--- config.mk ---
export PLATFORM = ihp-sg13g2
export DESIGN_NAME = uart_tx_arb
export DESIGN_NICKNAME = d
export VERILOG_FILES = /design/src/rtl/uart_tx_arb.sv
export SDC_FILE = /design/constraint.sdc
export NUM_CORES = 1
export LEC_CHECK = 0
export BUFFER_PORTS_ARGS = -buffer_cell sg13g2_buf_4
export CAP_MARGIN = 10
export CORE_MARGIN = 20
export CORE_UTILIZATION = 55
export CTS_CLUSTER_DIAMETER = 50
export DETAILED_ROUTE_END_ITERATION = 12
export PLACE_DENSITY = 0.83
export SYNTH_ARGS = -nofsm -noshare
export SYNTH_HDL_FRONTEND = slang
export SYNTH_SLANG_ARGS = --single-unit
--- constraint.sdc ---
create_clock -name Clk -period 3 [get_ports Clk]
set_clock_uncertainty 0.1 [all_clocks]
set_input_delay 0.3 -clock Clk [delete_from_list [all_inputs] [get_ports Clk]]
set_output_delay 0.3 -clock Clk [all_outputs]
set_load 0.1 [all_outputs]
--- src/rtl/uart_tx_arb.sv ---
// rtl/uart_tx_arb.sv - packet round-robin arbiter feeding a UART TX byte stream
module uart_tx_arb #(
  parameter int N      = 4,
  parameter int ID_W   = $clog2(N),
  parameter int HDR_EN = 1,
  parameter int TO_W   = 16
) (
  input  logic            Clk,
  input  logic            Rst,
  input  logic            En,
  input  logic [TO_W-1:0] timeout,
  input  logic [N*8-1:0]  s_tdata,
  input  logic [N-1:0]    s_tvalid,
  input  logic [N-1:0]    s_tlast,
  output logic [N-1:0]    s_tready,
  output logic [7:0]      m_tdata,
  output logic            m_tvalid,
  input  logic            m_tready,
  output logic            grant_valid,
  output logic [ID_W-1:0] grant_id,
  output logic            busy,
  output logic            to_err
);

  // The header carries the source ID in its low nibble, so more than 16 sources cannot be encoded.
  generate
    if (N < 2 || N > 16) begin : g_bad_n
      $error("uart_tx_arb: N must be in 2..16");
    end
  endgenerate

  typedef enum logic [1:0] {ST_IDLE, ST_HDR, ST_PASS} state_t;

  state_t          state_q, state_d;
  logic [ID_W-1:0] ptr_q, ptr_d;
  logic [ID_W-1:0] grant_id_q, grant_id_d;
  logic            grant_valid_q, grant_valid_d;
  logic [TO_W-1:0] cnt_q, cnt_d;
  logic            to_err_q, to_err_d;

  logic            sel_found;
  logic [ID_W-1:0] sel_idx;
  logic            g_valid;
  logic            g_last;
  logic [7:0]      g_data;
  logic [ID_W-1:0] next_ptr;

  // First requester at or after the rotating pointer, wrapping modulo N.
  always_comb begin
    sel_found = 1'b0;
    sel_idx   = '0;
    for (int k = 0; k < N; k++) begin
      if (!sel_found && s_tvalid[(int'(ptr_q) + k) % N]) begin
        sel_found = 1'b1;
        sel_idx   = ID_W'((int'(ptr_q) + k) % N);
      end
    end
  end

  assign g_valid  = s_tvalid[grant_id_q];
  assign g_last   = s_tlast[grant_id_q];
  assign g_data   = s_tdata[{grant_id_q, 3'b000} +: 8];
  assign next_ptr = (grant_id_q == ID_W'(N - 1)) ? '0 : grant_id_q + ID_W'(1);

  // Next-state, stall counter and datapath steering; outputs are forced idle while in reset.
  always_comb begin
    state_d       = state_q;
    ptr_d         = ptr_q;
    grant_id_d    = grant_id_q;
    grant_valid_d = grant_valid_q;
    cnt_d         = cnt_q;
    to_err_d      = 1'b0;
    m_tdata       = 8'h00;
    m_tvalid      = 1'b0;
    s_tready      = '0;
    case (state_q)
      ST_IDLE: begin
        cnt_d = '0;
        if (En && sel_found) begin
          grant_id_d    = sel_idx;
          grant_valid_d = 1'b1;
          state_d       = (HDR_EN != 0) ? ST_HDR : ST_PASS;
        end
      end
      ST_HDR: begin
        m_tvalid = 1'b1;
        m_tdata  = 8'hA0 | 8'(grant_id_q);
        cnt_d    = '0;
        if (m_tready) begin
          state_d = ST_PASS;
        end
      end
      ST_PASS: begin
        m_tdata              = g_data;
        m_tvalid             = g_valid;
        s_tready[grant_id_q] = m_tready;
        if (g_valid && m_tready) begin
          cnt_d = '0;
          if (g_last) begin
            state_d       = ST_IDLE;
            ptr_d         = next_ptr;
            grant_valid_d = 1'b0;
          end
        end else if (!g_valid) begin
          // Only a silent source counts as a stall; sink backpressure does not.
          if (timeout != '0 && cnt_q == timeout - TO_W'(1)) begin
            state_d       = ST_IDLE;
            ptr_d         = next_ptr;
            grant_valid_d = 1'b0;
            to_err_d      = 1'b1;
            cnt_d         = '0;
          end else if (cnt_q != '1) begin
            cnt_d = cnt_q + TO_W'(1);
          end
        end
      end
      default: state_d = ST_IDLE;
    endcase
    if (Rst) begin
      m_tvalid = 1'b0;
      s_tready = '0;
    end
  end

  // State register with synchronous reset; a reset mid-packet simply drops the grant.
  always_ff @(posedge Clk) begin
    if (Rst) begin
      state_q       <= ST_IDLE;
      ptr_q         <= '0;
      grant_id_q    <= '0;
      grant_valid_q <= 1'b0;
      cnt_q         <= '0;
      to_err_q      <= 1'b0;
    end else begin
      state_q       <= state_d;
      ptr_q         <= ptr_d;
      grant_id_q    <= grant_id_d;
      grant_valid_q <= grant_valid_d;
      cnt_q         <= cnt_d;
      to_err_q      <= to_err_d;
    end
  end

  assign grant_valid = grant_valid_q;
  assign grant_id    = grant_id_q;
  assign busy        = (state_q != ST_IDLE);
  assign to_err      = to_err_q;

endmodule

==> summary.md, run 1 <==
| Metric | Value |
|---|---|
| Sequential-to-total area share from yosys stat | 27.5% |
| CTS-repair resized insts | 0 |
| Startpoint of the worst register-to-register path | cnt_q[0]$_SDFFE_PP0P_ |
| Maximum number of pins on one net before global-route repair | 9 |
| Maximum fanout encountered on the critical timing path | 8 |
| Number of detailed-routing iterations run before antenna repair | 4 |
| Final TNS setup | 0 ps |
| Num rows | 22 |
| Yosys warns | 1 |
| Mean routed wirelength per cell | 24.6 um |
| Post-synthesis area per instance | 13.5 um^2 |
| Slowest cell delay on critical path | 290 ps |
| Clock-pin slew of the registers on the worst-case setup and hold paths | 50 ps |
| Worst relative slew slack | 86.0% |
| Global-route wire length before repair | 16500 um |
| Number of antenna violations at the first check in global routing | 0 |
| Worst supply voltage drop on vdd | 3.07 mV |
| Clock network power share | 17.4% |
| Half-perimeter wire length of the detailed placement result | 8810 um |
| DRC violations left | 0 |
| Number of port buffers | 77 |
| Prevailing post-synth register cell | dfrbpq_1 |
| Endpoint arrival time on the critical path | 2070 ps |
| Synthesized area | 4280 um^2 |
| Pwr dens | 136 nW/um^2 |
| Switching share of total power | 23.2% |
| Syn Inst Count | 316 |
| Sum of internal, switching and leakage power | 0.000767 W |
| Slowest cell on crit path | nor4_2 |
| Max-fanout violation count | 0 |
| Total CTS buffers | 5 |
| Via density per instance | 6.16 |
| Cells on worst reg2reg path | 9 |
| Hold path cells | 3 |
| WL Metal4 | 239 um |
| Maximum frequency from static timing analysis | 477 MHz |
| Longest Clk Path Bufs | 2 |
| CTS tree | built |
| Sequential share of power | 57.9% |
| Cell types with the largest area share after synthesis | dfrbpq_1 (27%), mux4_1 (8.9%), nand2_1 (5.6%) |
| Routed wl Metal3 | 4470 um |
| Die outline area | 16400 um^2 |
| Critical path buffers and inverters | 1 |
| Number of top-level design ports | 78 |
| Required @ worst endpoint | 2970 ps |
| Die height | 128 um |
| Hold EP | state_q[1]$_SDFFE_PP0P_ |
| Starting Density | 58.6% |
| Cts-stage hold buffer count | 0 |
| Cell-by-cell listing of the critical path | nand3_1, nor4_2, and2_1, nand4_1, o21ai_1, nor2b_2, buf_1, a22oi_1, nand2_1 |
| Post-CTS Setup Repair Bufs | 0 |
| Flops & latches, synth | 24 |
| Number of design-rule violations left by the first detailed-router iteration | 189 |
| Sort of element at the start of the critical path | register |
| Worst-margin pin slew | 351 ps |
| Final critical-path required period | 2100 ps |
| NumNets Final | 485 |
| Setup slack of the most critical reg-to-reg path | 900 ps |
| Via count of the first global-routing pass | 2626 |
| Chip Width | 128 um |
| Cell taking the most area after synthesis | dfrbpq_1 |
| MaxCap Viol Count | 0 |
| Setup repair after global routing missed its margin | no |
| Final clock period utilization by the worst path | 69.9% |
| Hold path startpoint | m_tready |
| Global-route usage over all layers | 8.78% |
| Standby leakage power | 140 nW |
| Cell family contributing the most delay on the critical path | simple AND/OR/NAND/NOR gates |
| Run status | complete, no violations |
| Layout area overhead | 31.4% |
| Area inside the core boundary | 7300 um^2 |
| Metal2 WL | 5700 um |
| Type of the most critical hold path | in2reg |
| Top post-synthesis cells by count | nand2_1 (33), inv_1 (26), nor2_1 (25), dfrbpq_1 (24), nand3_1 (24) |
| Final estimated routing congestion in global placement | 0.578 |
| Fraction of final layout cells sized beyond drive strength 1 | 20.8% |
| Terminus of the critical flop-to-flop path | cnt_q[2]$_SDFFE_PP0P_ |
| Portion of synthesized cell area occupied by the leading cell type | 27.5% |
| Pins over their slew limit | 0 |
| Number of different library cells in the post-synthesis netlist | 36 |
| Cell internal pwr | 0.000589 W |
| H-Tree Level Count | 2 |
| Well-Tap Cells | 0 |
| Hold Vio Cnt, Final | 0 |
| Clock network latency to the later pin of the worst-skew pair | 190 ps |
| Post-route antenna net violation count | 0 |
| Clock sink count | 24 |
| Count of inserted antenna diode cells | 0 |
| Top Metal Used | Metal4 |
| Global-route congestion overflow total | 0 |
| Type of the setup path with the least slack | reg2reg |
| Cell with the most instances after synthesis | nand2_1 |
| Number of vias in the routed layout | 2605 |
| Number of setup violations in the final report | 0 |
| CP endpoint kind | register |
| Switching component of the power | 0.000178 W |
| Clock root buffer | buf_4 |
| Relative contribution of combinational cells to total power | 24.7% |
| Total wire length | 10400 um |
## worst register-to-register path, stage by stage (launching register included)
cell      delay (ps)
dfrbpq_1         270
nand3_1          210
nor4_2           290
and2_1           180
nand4_1          130
o21ai_1          180
nor2b_2          230
buf_1            210
a22oi_1          130
nand2_1           50
## power groups by stage
| stage | clock [W] | combinational [W] | sequential, W |
|---|---|---|---|
| after detailed placement | 0 | 0.000188 | 0.000450 |
| after floorplan | 0 | 0.0000995 | 0.000460 |
| final | 0.000133 | 0.000190 | 0.000444 |
| after CTS | 0.000137 | 0.000189 | 0.000444 |
| after global placement | 0 | 0.000186 | 0.000450 |
| after global routing | 0.000148 | 0.000201 | 0.000444 |
## metal layers
metal / GRT usage [%] / up-vias
Metal5: 0 / -
Metal4: 0 / 0
Metal3: 13.3 / 53
Metal2: 23.0 / 1189
Metal1: - / 1363
## cells by family after synthesis
logic type,synth area share (%)
buffers and inverters,5.81
XOR/XNOR,5.09
multiplexers,11.0
flip-flops,27.5
AND/OR/NAND/NOR,38.8
other,0.170
AO/OA/AOI/OAI,11.6
## worst max-delay path by stage
stage                                  to  depth (start not counted)                      from
finish              cnt_q[2]$_SDFFE_PP0P_                          9     cnt_q[0]$_SDFFE_PP0P_
global route        cnt_q[2]$_SDFFE_PP0P_                          9     cnt_q[0]$_SDFFE_PP0P_
floorplan                     s_tready[2]                          4  grant_id[1]$_SDFFE_PP0P_
detailed placement  cnt_q[3]$_SDFFE_PP0P_                         10                timeout[0]
global placement    cnt_q[3]$_SDFFE_PP0P_                         10                timeout[0]
CTS                 cnt_q[2]$_SDFFE_PP0P_                          9     cnt_q[0]$_SDFFE_PP0P_
## flip-flops by register name (all words and copies together), names as in the netlist
register     count
to_err           1
cnt_q           16
grant_id         2
ptr_q            2
state_q          2
grant_valid      1
## area by class of cell
type	instances	area [um^2]
tie	24	174
timing repair buffer	90	1210
fill	332	1680
multi-input combinational	254	2850
clock buffer	5	72.6
inverter	26	142
sequential	24	1180
## placed cells by master, fill, tap and decap left out, types with 2 or more instances in the layout
cell	n
or4_1	2
nand3b_1	9
nand4_1	16
nor4_2	2
a22oi_1	12
inv_1	26
xnor2_1	8
xor2_1	7
and2_1	5
nor4_1	10
nand3_1	24
nor3_1	14
o21ai_1	10
nor2_1	25
tiehi	24
mux4_1	10
a21oi_1	14
buf_4	82
and3_1	2
buf_1	13
nand2b_1	7
mux2_1	5
or3_1	5
nor2b_1	14
nand2_1	33
dfrbpq_1	24
a21o_1	6
or2_1	5
a221oi_1	4
## per-stage QoR
step                      instance area, um^2  instances  utilization, %  setup slack, ps  hold WS, ps
after CTS                                5620        423            77.0              914          187
after global routing                     5620        423            77.0              718          194
after global placement                   5550        418            76.0              957          234
after detailed placement                 5550        418            76.0              887          230
final                                    5620        423            77.0              903          193
after floorplan                          4450        339               -              676          200
Note: power is estimated with default switching activity, not from simulation.
==> inputs of run 2 (changes only) <==
- CORE_UTILIZATION: 55 -> 49
- PLACE_DENSITY: 0.83 -> 0.78
- clock period: 3 -> 1.9 ns (I/O delays scaled with it)
==> run 2 against run 1 <==
  * Via count is 0.31% higher
  * Non-clock buffer count is 12 higher
  * Flip-flop and latch count stayed put
  * Critical path depth is 4 lower
  * Sequential share of layout area is 0.44 points lower
  * Combinational power is 59% higher
  * Sequential power is 58% higher
  * Register-to-register slack worse by 730 ps
  * Worst hold slack worse by 120 ps
  * Global-route usage is 0.47 points lower
  * Final cell count is 3.5% higher
  * Utilization is 8.8 points lower
  * Critical path type is now reg2out
  * Critical endpoint is now m_tdata[7]
==> summary.md, run 2 (synthesis gave the netlist of run 1 again) <==
| Metric | Value |
|---|---|
| Standby leakage power | 202 nW (+44%) |
| Starting Density | 50.6% (-7.9 points) |
| Most frequent CP cell | buf_1 |
| Number of detailed-routing iterations run before antenna repair | 5 (+1) |
| Worst relative slew slack | 84.8% (-1.2 points) |
| Clock network latency to the later pin of the worst-skew pair | 200 ps (about the same) |
| Max-fanout violation count | 0 (unchanged) |
| Global-route congestion overflow total | 0 (unchanged) |
| Die height | 133 um (+4.1%) |
| Clock-pin slew of the registers on the worst-case setup and hold paths | 50 ps (about the same) |
| Cell internal pwr | 0.000950 W (+61%) |
| Number of vias in the routed layout | 2613 (+0.31%) |
| Switching share of total power | 23.5% (+0.26 points) |
| Sequential share of power | 56.4% (-1.5 points) |
| Largest Register | cnt_q |
| NumNets Final | 497 (+2.5%) |
| Sort of element at the start of the critical path | register |
| Required @ worst endpoint | 1610 ps (-1360 ps) |
| Max FFs per register | 16 (unchanged) |
| Type of the setup path with the least slack | reg2out |
| Hold Vio Cnt, Final | 0 (unchanged) |
| Die outline area | 17800 um^2 (+8.3%) |
| Pins over their slew limit | 0 (unchanged) |
| Pwr dens | 215 nW/um^2 (+58%) |
| Clock root buffer | buf_4 |
| Slowest cell on crit path | buf_1 |
| Maximum number of pins on one net before global-route repair | 9 (unchanged) |
| Clock sink count | 24 (unchanged) |
| Number of top-level design ports | 78 (unchanged) |
| H-Tree Level Count | 2 (unchanged) |
| Total CTS buffers | 5 (unchanged) |
| Critical path buffers and inverters | 3 (+2) |
| Via density per instance | 5.97 (-3.1%) |
| Global-route usage over all layers | 8.31% (-0.47 points) |
| MaxCap Viol Count | 0 (unchanged) |
| Endpoint arrival time on the critical path | 1470 ps (-600 ps) |
| Most frequent cells in the layout | buf_4 (83), nand2_1 (33), inv_1 (26) |
| Cell-by-cell listing of the critical path | buf_1, buf_1, mux4_1, a21o_1, buf_4 |
| Via count of the first global-routing pass | 2616 (-0.38%) |
| Setup repair after global routing missed its margin | no |
| Global-route wire length before repair | 16800 um (+1.7%) |
| Chip Width | 133 um (+4.1%) |
| Switching component of the power | 0.000292 W (+64%) |
| Layout area overhead | 34.7% |
| Final clock period utilization by the worst path | 92.4% |
| Slowest cell delay on critical path | 300 ps (about the same) |
| Fraction of final layout cells sized beyond drive strength 1 | 21.9% (+1.1 points) |
| Total wire length | 10400 um (-0.25%) |
| Relative contribution of combinational cells to total power | 24.4% (-0.3 points) |
| Cell family contributing the most delay on the critical path | buffers and inverters |
| Post-route antenna net violation count | 0 (unchanged) |
| Area inside the core boundary | 8450 um^2 (+16%) |
| Final critical-path required period | 1760 ps |
| DRC violations left | 0 (unchanged) |
| Sum of internal, switching and leakage power | 0.00124 W (+62%) |
| CTS tree | built |
| Worst supply voltage drop on vdd | 4.65 mV (+52%) |
| Maximum frequency from static timing analysis | 569 MHz |
| Half-perimeter wire length of the detailed placement result | 8770 um (-0.49%) |
| Number of antenna violations at the first check in global routing | 0 (unchanged) |
| Number of setup violations in the final report | 0 (unchanged) |
| Mean routed wirelength per cell | 23.7 um (-3.7%) |
| Well-Tap Cells | 0 (unchanged) |
| Commonest non-fill, non-tap cell in the layout | buf_4 |
| Maximum fanout encountered on the critical timing path | 8 (unchanged) |
| Num rows | 24 (+9.1%) |
| Clock network power share | 19.2% (+1.8 points) |
| CP endpoint kind | output port |
| Number of port buffers | 77 (unchanged) |
| Type of the most critical hold path | in2reg |
| Number of design-rule violations left by the first detailed-router iteration | 143 (-24%) |
| Worst-margin pin slew | 380 ps (+29.5 ps) |
| Longest Clk Path Bufs | 2 (unchanged) |
| Final TNS setup | 0 ps (unchanged) |
| Run status | complete, no violations |
| Count of inserted antenna diode cells | 0 (unchanged) |
| Final estimated routing congestion in global placement | 0.546 (-5.5%) |
-- run 2: final timing paths --
check,from,endpoint,slack (ps),cells after the start
max,grant_id[0]$_SDFFE_PP0P_,m_tdata[7],140,5
min,m_tready,state_q[1]$_SDFFE_PP0P_,70,3
max reg2reg,cnt_q[2]$_SDFFE_PP0P_,cnt_q[12]$_SDFFE_PP0P_,170,10
min reg2reg,cnt_q[6]$_SDFFE_PP0P_,cnt_q[6]$_SDFFE_PP0P_,240,2
-- run 2: routing by layer --
metal	global-route usage, %	up-vias	wire length [um]
Metal4	0	0	425
Metal2	23.7	1147	5980
Metal5	0	-	0
Metal3	11.3	72	3980
Metal1	-	1394	-
-- run 2: layout make-up --
| class | instances | area (um^2) |
|---|---|---|
| Timing Repair Buffer | 102 | 1310 |
| Fill cell | 439 | 2690 |
| Multi-Input combinational cell | 254 | 2860 |
| Sequential cell | 24 | 1180 |
| Clock buffer | 8 | 94.3 |
| Inverter | 26 | 142 |
| Tie cell | 24 | 174 |
-- run 2: worst register-to-register path: stages (launching register included) --
cell and delay (ps):
dfrbpq_1 240, nand3_1 160, nor4_2 180, buf_1 150, nand3_1 150, o21ai_1 170
or3_1 120, a21oi_2 50, buf_2 130, nand4_1 60, nand3_1 90
-- run 2: what timing repair did --
action	in CTS	in global routing
endpoints found under the hold margin	0	0
setup buffers	0	2
endpoints found under the setup margin	0	1
resized for setup	0	0
hold buffers	0	0
-- run 2: per-stage QoR --
stage | hold WS (ps) | cells | setup slack (ps) | utilization [%] | instance area (um^2)
global placement | 219 | 428 | 141 | 66.9 | 5650
detailed placement | 233 | 428 | 58.6 | 66.9 | 5650
finish | 71.1 | 438 | 144 | 68.2 | 5760
CTS | 64.2 | 436 | 111 | 68.0 | 5750
floorplan | 196 | 339 | 1.50 | - | 4460
global route | 61.5 | 438 | 20.2 | 68.2 | 5760
-- run 2: power by group through the flow --
| stage | registers (W) | logic (W) | clock network, W |
|---|---|---|---|
| 4_1_cts | 0.000700 | 0.000303 | 0.000247 |
| 3_5_place_dp | 0.000710 | 0.000302 | 0 |
| 6_report | 0.000700 | 0.000303 | 0.000238 |
| 3_3_place_gp | 0.000710 | 0.000298 | 0 |
| 2_1_floorplan | 0.000727 | 0.000158 | 0 |
| 5_1_grt | 0.000700 | 0.000323 | 0.000267 |
==> inputs of run 3 (changes only) <==
- CELL_PAD_IN_SITES_DETAIL_PLACEMENT: not set -> 0
- CELL_PAD_IN_SITES_GLOBAL_PLACEMENT: not set -> 1
- CORE_UTILIZATION: 49 -> 37
- PLACE_DENSITY: 0.78 -> not set
- PLACE_DENSITY_LB_ADDON: not set -> 0.1
==> run 3 against run 2 <==
  * Via count down 2.0%
  * Design area up 0.31%
  * Flip-flop and latch count unchanged
  * Utilization down 15 points
  * Worst hold slack better by 12 ps
  * Largest power group unchanged
  * First-iteration DRC count up 4.9%
  * Combinational power about the same
  * Die area up 22%
==> summary.md, run 3 (synthesis gave the netlist of run 1 again) <==
| Metric | Value |
|---|---|
| Post-detailed-placement cell area | 5680 um^2 (+0.39%) |
| Max FFs per register | 16 (unchanged) |
| Combined area of the multi-input logic cells | 2860 um^2 (unchanged) |
| Worst-margin pin slew | 311 ps (-68.8 ps) |
| Die outline area | 21800 um^2 (+22%) |
| Clock sink count | 24 (unchanged) |
| Number of setup violations in the final report | 0 (unchanged) |
| Number of vias in the routed layout | 2561 (-2.0%) |
| Worst supply voltage drop on vdd | 2.13 mV (-54%) |
| Area inside the core boundary | 10900 um^2 (+29%) |
| Final TNS setup | 0 ps (unchanged) |
| Cell internal pwr | 0.000950 W (about the same) |
| Max-fanout violation count | 0 (unchanged) |
| Required @ worst endpoint | 1610 ps (about the same) |
| Sequential share of power | 56.6% (+0.2 points) |
| Total CTS buffers | 5 (unchanged) |
| Count of inserted antenna diode cells | 0 (unchanged) |
| Num rows | 27 (+13%) |
| Starting Density | 39.2% (-11 points) |
| Switching share of total power | 23.3% (-0.19 points) |
| Most frequent cells in the layout | buf_4 (82), nand2_1 (33), inv_1 (26) |
| Sum of internal, switching and leakage power | 0.00124 W (-0.22%) |
| Pins over their slew limit | 0 (unchanged) |
| Fraction of final layout cells sized beyond drive strength 1 | 23.0% (+1.0 points) |
| Layout area overhead | 35.1% |
| Number of antenna violations at the first check in global routing | 0 (unchanged) |
| Post-Place Cells | 431 (+0.70%) |
| Commonest non-fill, non-tap cell in the layout | buf_4 |
| Clock root buffer | buf_4 |
| Number of top-level design ports | 78 (unchanged) |
| Pwr dens | 214 nW/um^2 (-0.53%) |
| Filler cell count | 662 (+51%) |
| Clock network power share | 19.0% (-0.2 points) |
| H-Tree Level Count | 2 (unchanged) |
| Global-route congestion overflow total | 0 (unchanged) |
| Maximum fanout encountered on the critical timing path | 8 (unchanged) |
| Mean routed wirelength per cell | 23.8 um (+0.47%) |
| Final estimated routing congestion in global placement | 0.597 (+9.3%) |
| Global-route wire length before repair | 16800 um (+0.17%) |
| Number of design-rule violations left by the first detailed-router iteration | 150 (+4.9%) |
| DRC violations left | 0 (unchanged) |
| Total wire length | 10500 um (+0.92%) |
| Reg area | 1180 um^2 (unchanged) |
| MaxCap Viol Count | 0 (unchanged) |
| WL Metal4 | 141 um (-67%) |
| Relative contribution of combinational cells to total power | 24.4% (about the same) |
| Well-Tap Cells | 0 (unchanged) |
| Routed wl Metal3 | 5160 um (+29%) |
| Smallest hold slack | 82.8 ps (+11.7 ps) |
| Type of the setup path with the least slack | reg2out |
| Die height | 148 um (+11%) |
| Maximum number of pins on one net before global-route repair | 9 (unchanged) |
| Via density per instance | 5.82 (-2.4%) |
| Standby leakage power | 349 nW (+73%) |
| Half-perimeter wire length of the detailed placement result | 8840 um (+0.80%) |
| Run status | complete, no violations |
| Clock network latency to the later pin of the worst-skew pair | 200 ps (about the same) |
| Final clock period utilization by the worst path | 91.9% (-0.54 points) |
| Top Metal Used | Metal4 |
| Endpoint arrival time on the critical path | 1460 ps (about the same) |
| CTS tree | built |
| Clock-pin slew of the registers on the worst-case setup and hold paths | 50 ps (about the same) |
| Post-route antenna net violation count | 0 (unchanged) |
| Setup repair after global routing missed its margin | no |
| Via count of the first global-routing pass | 2629 (+0.50%) |
| Hold Vio Cnt, Final | 0 (unchanged) |
| Type of the most critical hold path | in2reg |
| Post-route cell area | 5780 um^2 (+0.31%) |
| Final critical-path required period | 1750 ps (-10.2 ps) |
| CP endpoint kind | output port |
| Worst relative slew slack | 87.6% (+2.7 points) |
| NumNets Final | 499 (+0.40%) |
| Count of non-filler cells in the finished layout | 440 (+0.46%) |
| Switching component of the power | 0.000289 W (-1.0%) |
| Maximum frequency from static timing analysis | 573 MHz (+0.59%) |
| Largest Register | cnt_q |
| Longest Clk Path Bufs | 2 (unchanged) |
| Global-route usage over all layers | 6.71% (-1.6 points) |
| Number of port buffers | 77 (unchanged) |
| Sort of element at the start of the critical path | register |
| Metal2 WL | 5180 um (-13%) |
| Chip Width | 148 um (+11%) |
| Number of detailed-routing iterations run before antenna repair | 4 (-1) |
run 3: metrics by stage:
step	util [%]	setup slack (ps)
after detailed placement	52.0	65.3
after global placement	52.0	74.1
after floorplan	-	1.50
after global routing	52.9	29.3
final	52.9	154
after CTS	52.8	69.5
run 3: per-layer routing:
| layer | vias up | GRT usage [%] |
|---|---|---|
| Metal1 | 1397 | - |
| Metal3 | 34 | 11.2 |
| Metal5 | - | 0 |
| Metal4 | 0 | 0 |
| Metal2 | 1130 | 16.2 |
run 3: final cells by class:
| type | count | share of cell area (%) |
|---|---|---|
| multi-input combinational | 254 | 49.5 |
| tie | 24 | 3.01 |
| timing repair buffer | 104 | 23.0 |
| sequential | 24 | 20.4 |
| inverter | 26 | 2.45 |
| clock buffer | 8 | 1.63 |
run 3: timing repair:
item,4_1_cts,5_1_grt
setup endpoints to repair,0,4
setup buffers,0,1
hold buffers,0,0
endpoints found under the hold margin,0,0
gates resized for setup,0,1
run 3: power by group through the flow:
stage | logic (W) | registers, W | clock network, W
detailed placement | 0.000303 | 0.000711 | 0
global route | 0.000324 | 0.000701 | 0.000266
global placement | 0.000300 | 0.000711 | 0
finish | 0.000303 | 0.000701 | 0.000235
CTS | 0.000303 | 0.000701 | 0.000245
floorplan | 0.000158 | 0.000727 | 0
run 3: path summary, 6_finish.rpt:
check                                               from                       to  slack, ps  cells past startpoint
worst max-delay path            grant_id[0]$_SDFFE_PP0P_               m_tdata[3]        150                      5
worst min-delay path                            m_tready  state_q[1]$_SDFFE_PP0P_         80                      3
worst max register to register     cnt_q[1]$_SDFFE_PP0P_   cnt_q[10]$_SDFFE_PP0P_        220                     10
worst min register to register     cnt_q[6]$_SDFFE_PP0P_    cnt_q[6]$_SDFFE_PP0P_        240                      2
run 3: worst max-delay path: stages, from the launching register on:
cell	delay (ps)
dfrbpq_2	230
buf_1	270
buf_1	260
mux4_1	270
nor2b_1	80
buf_4	140
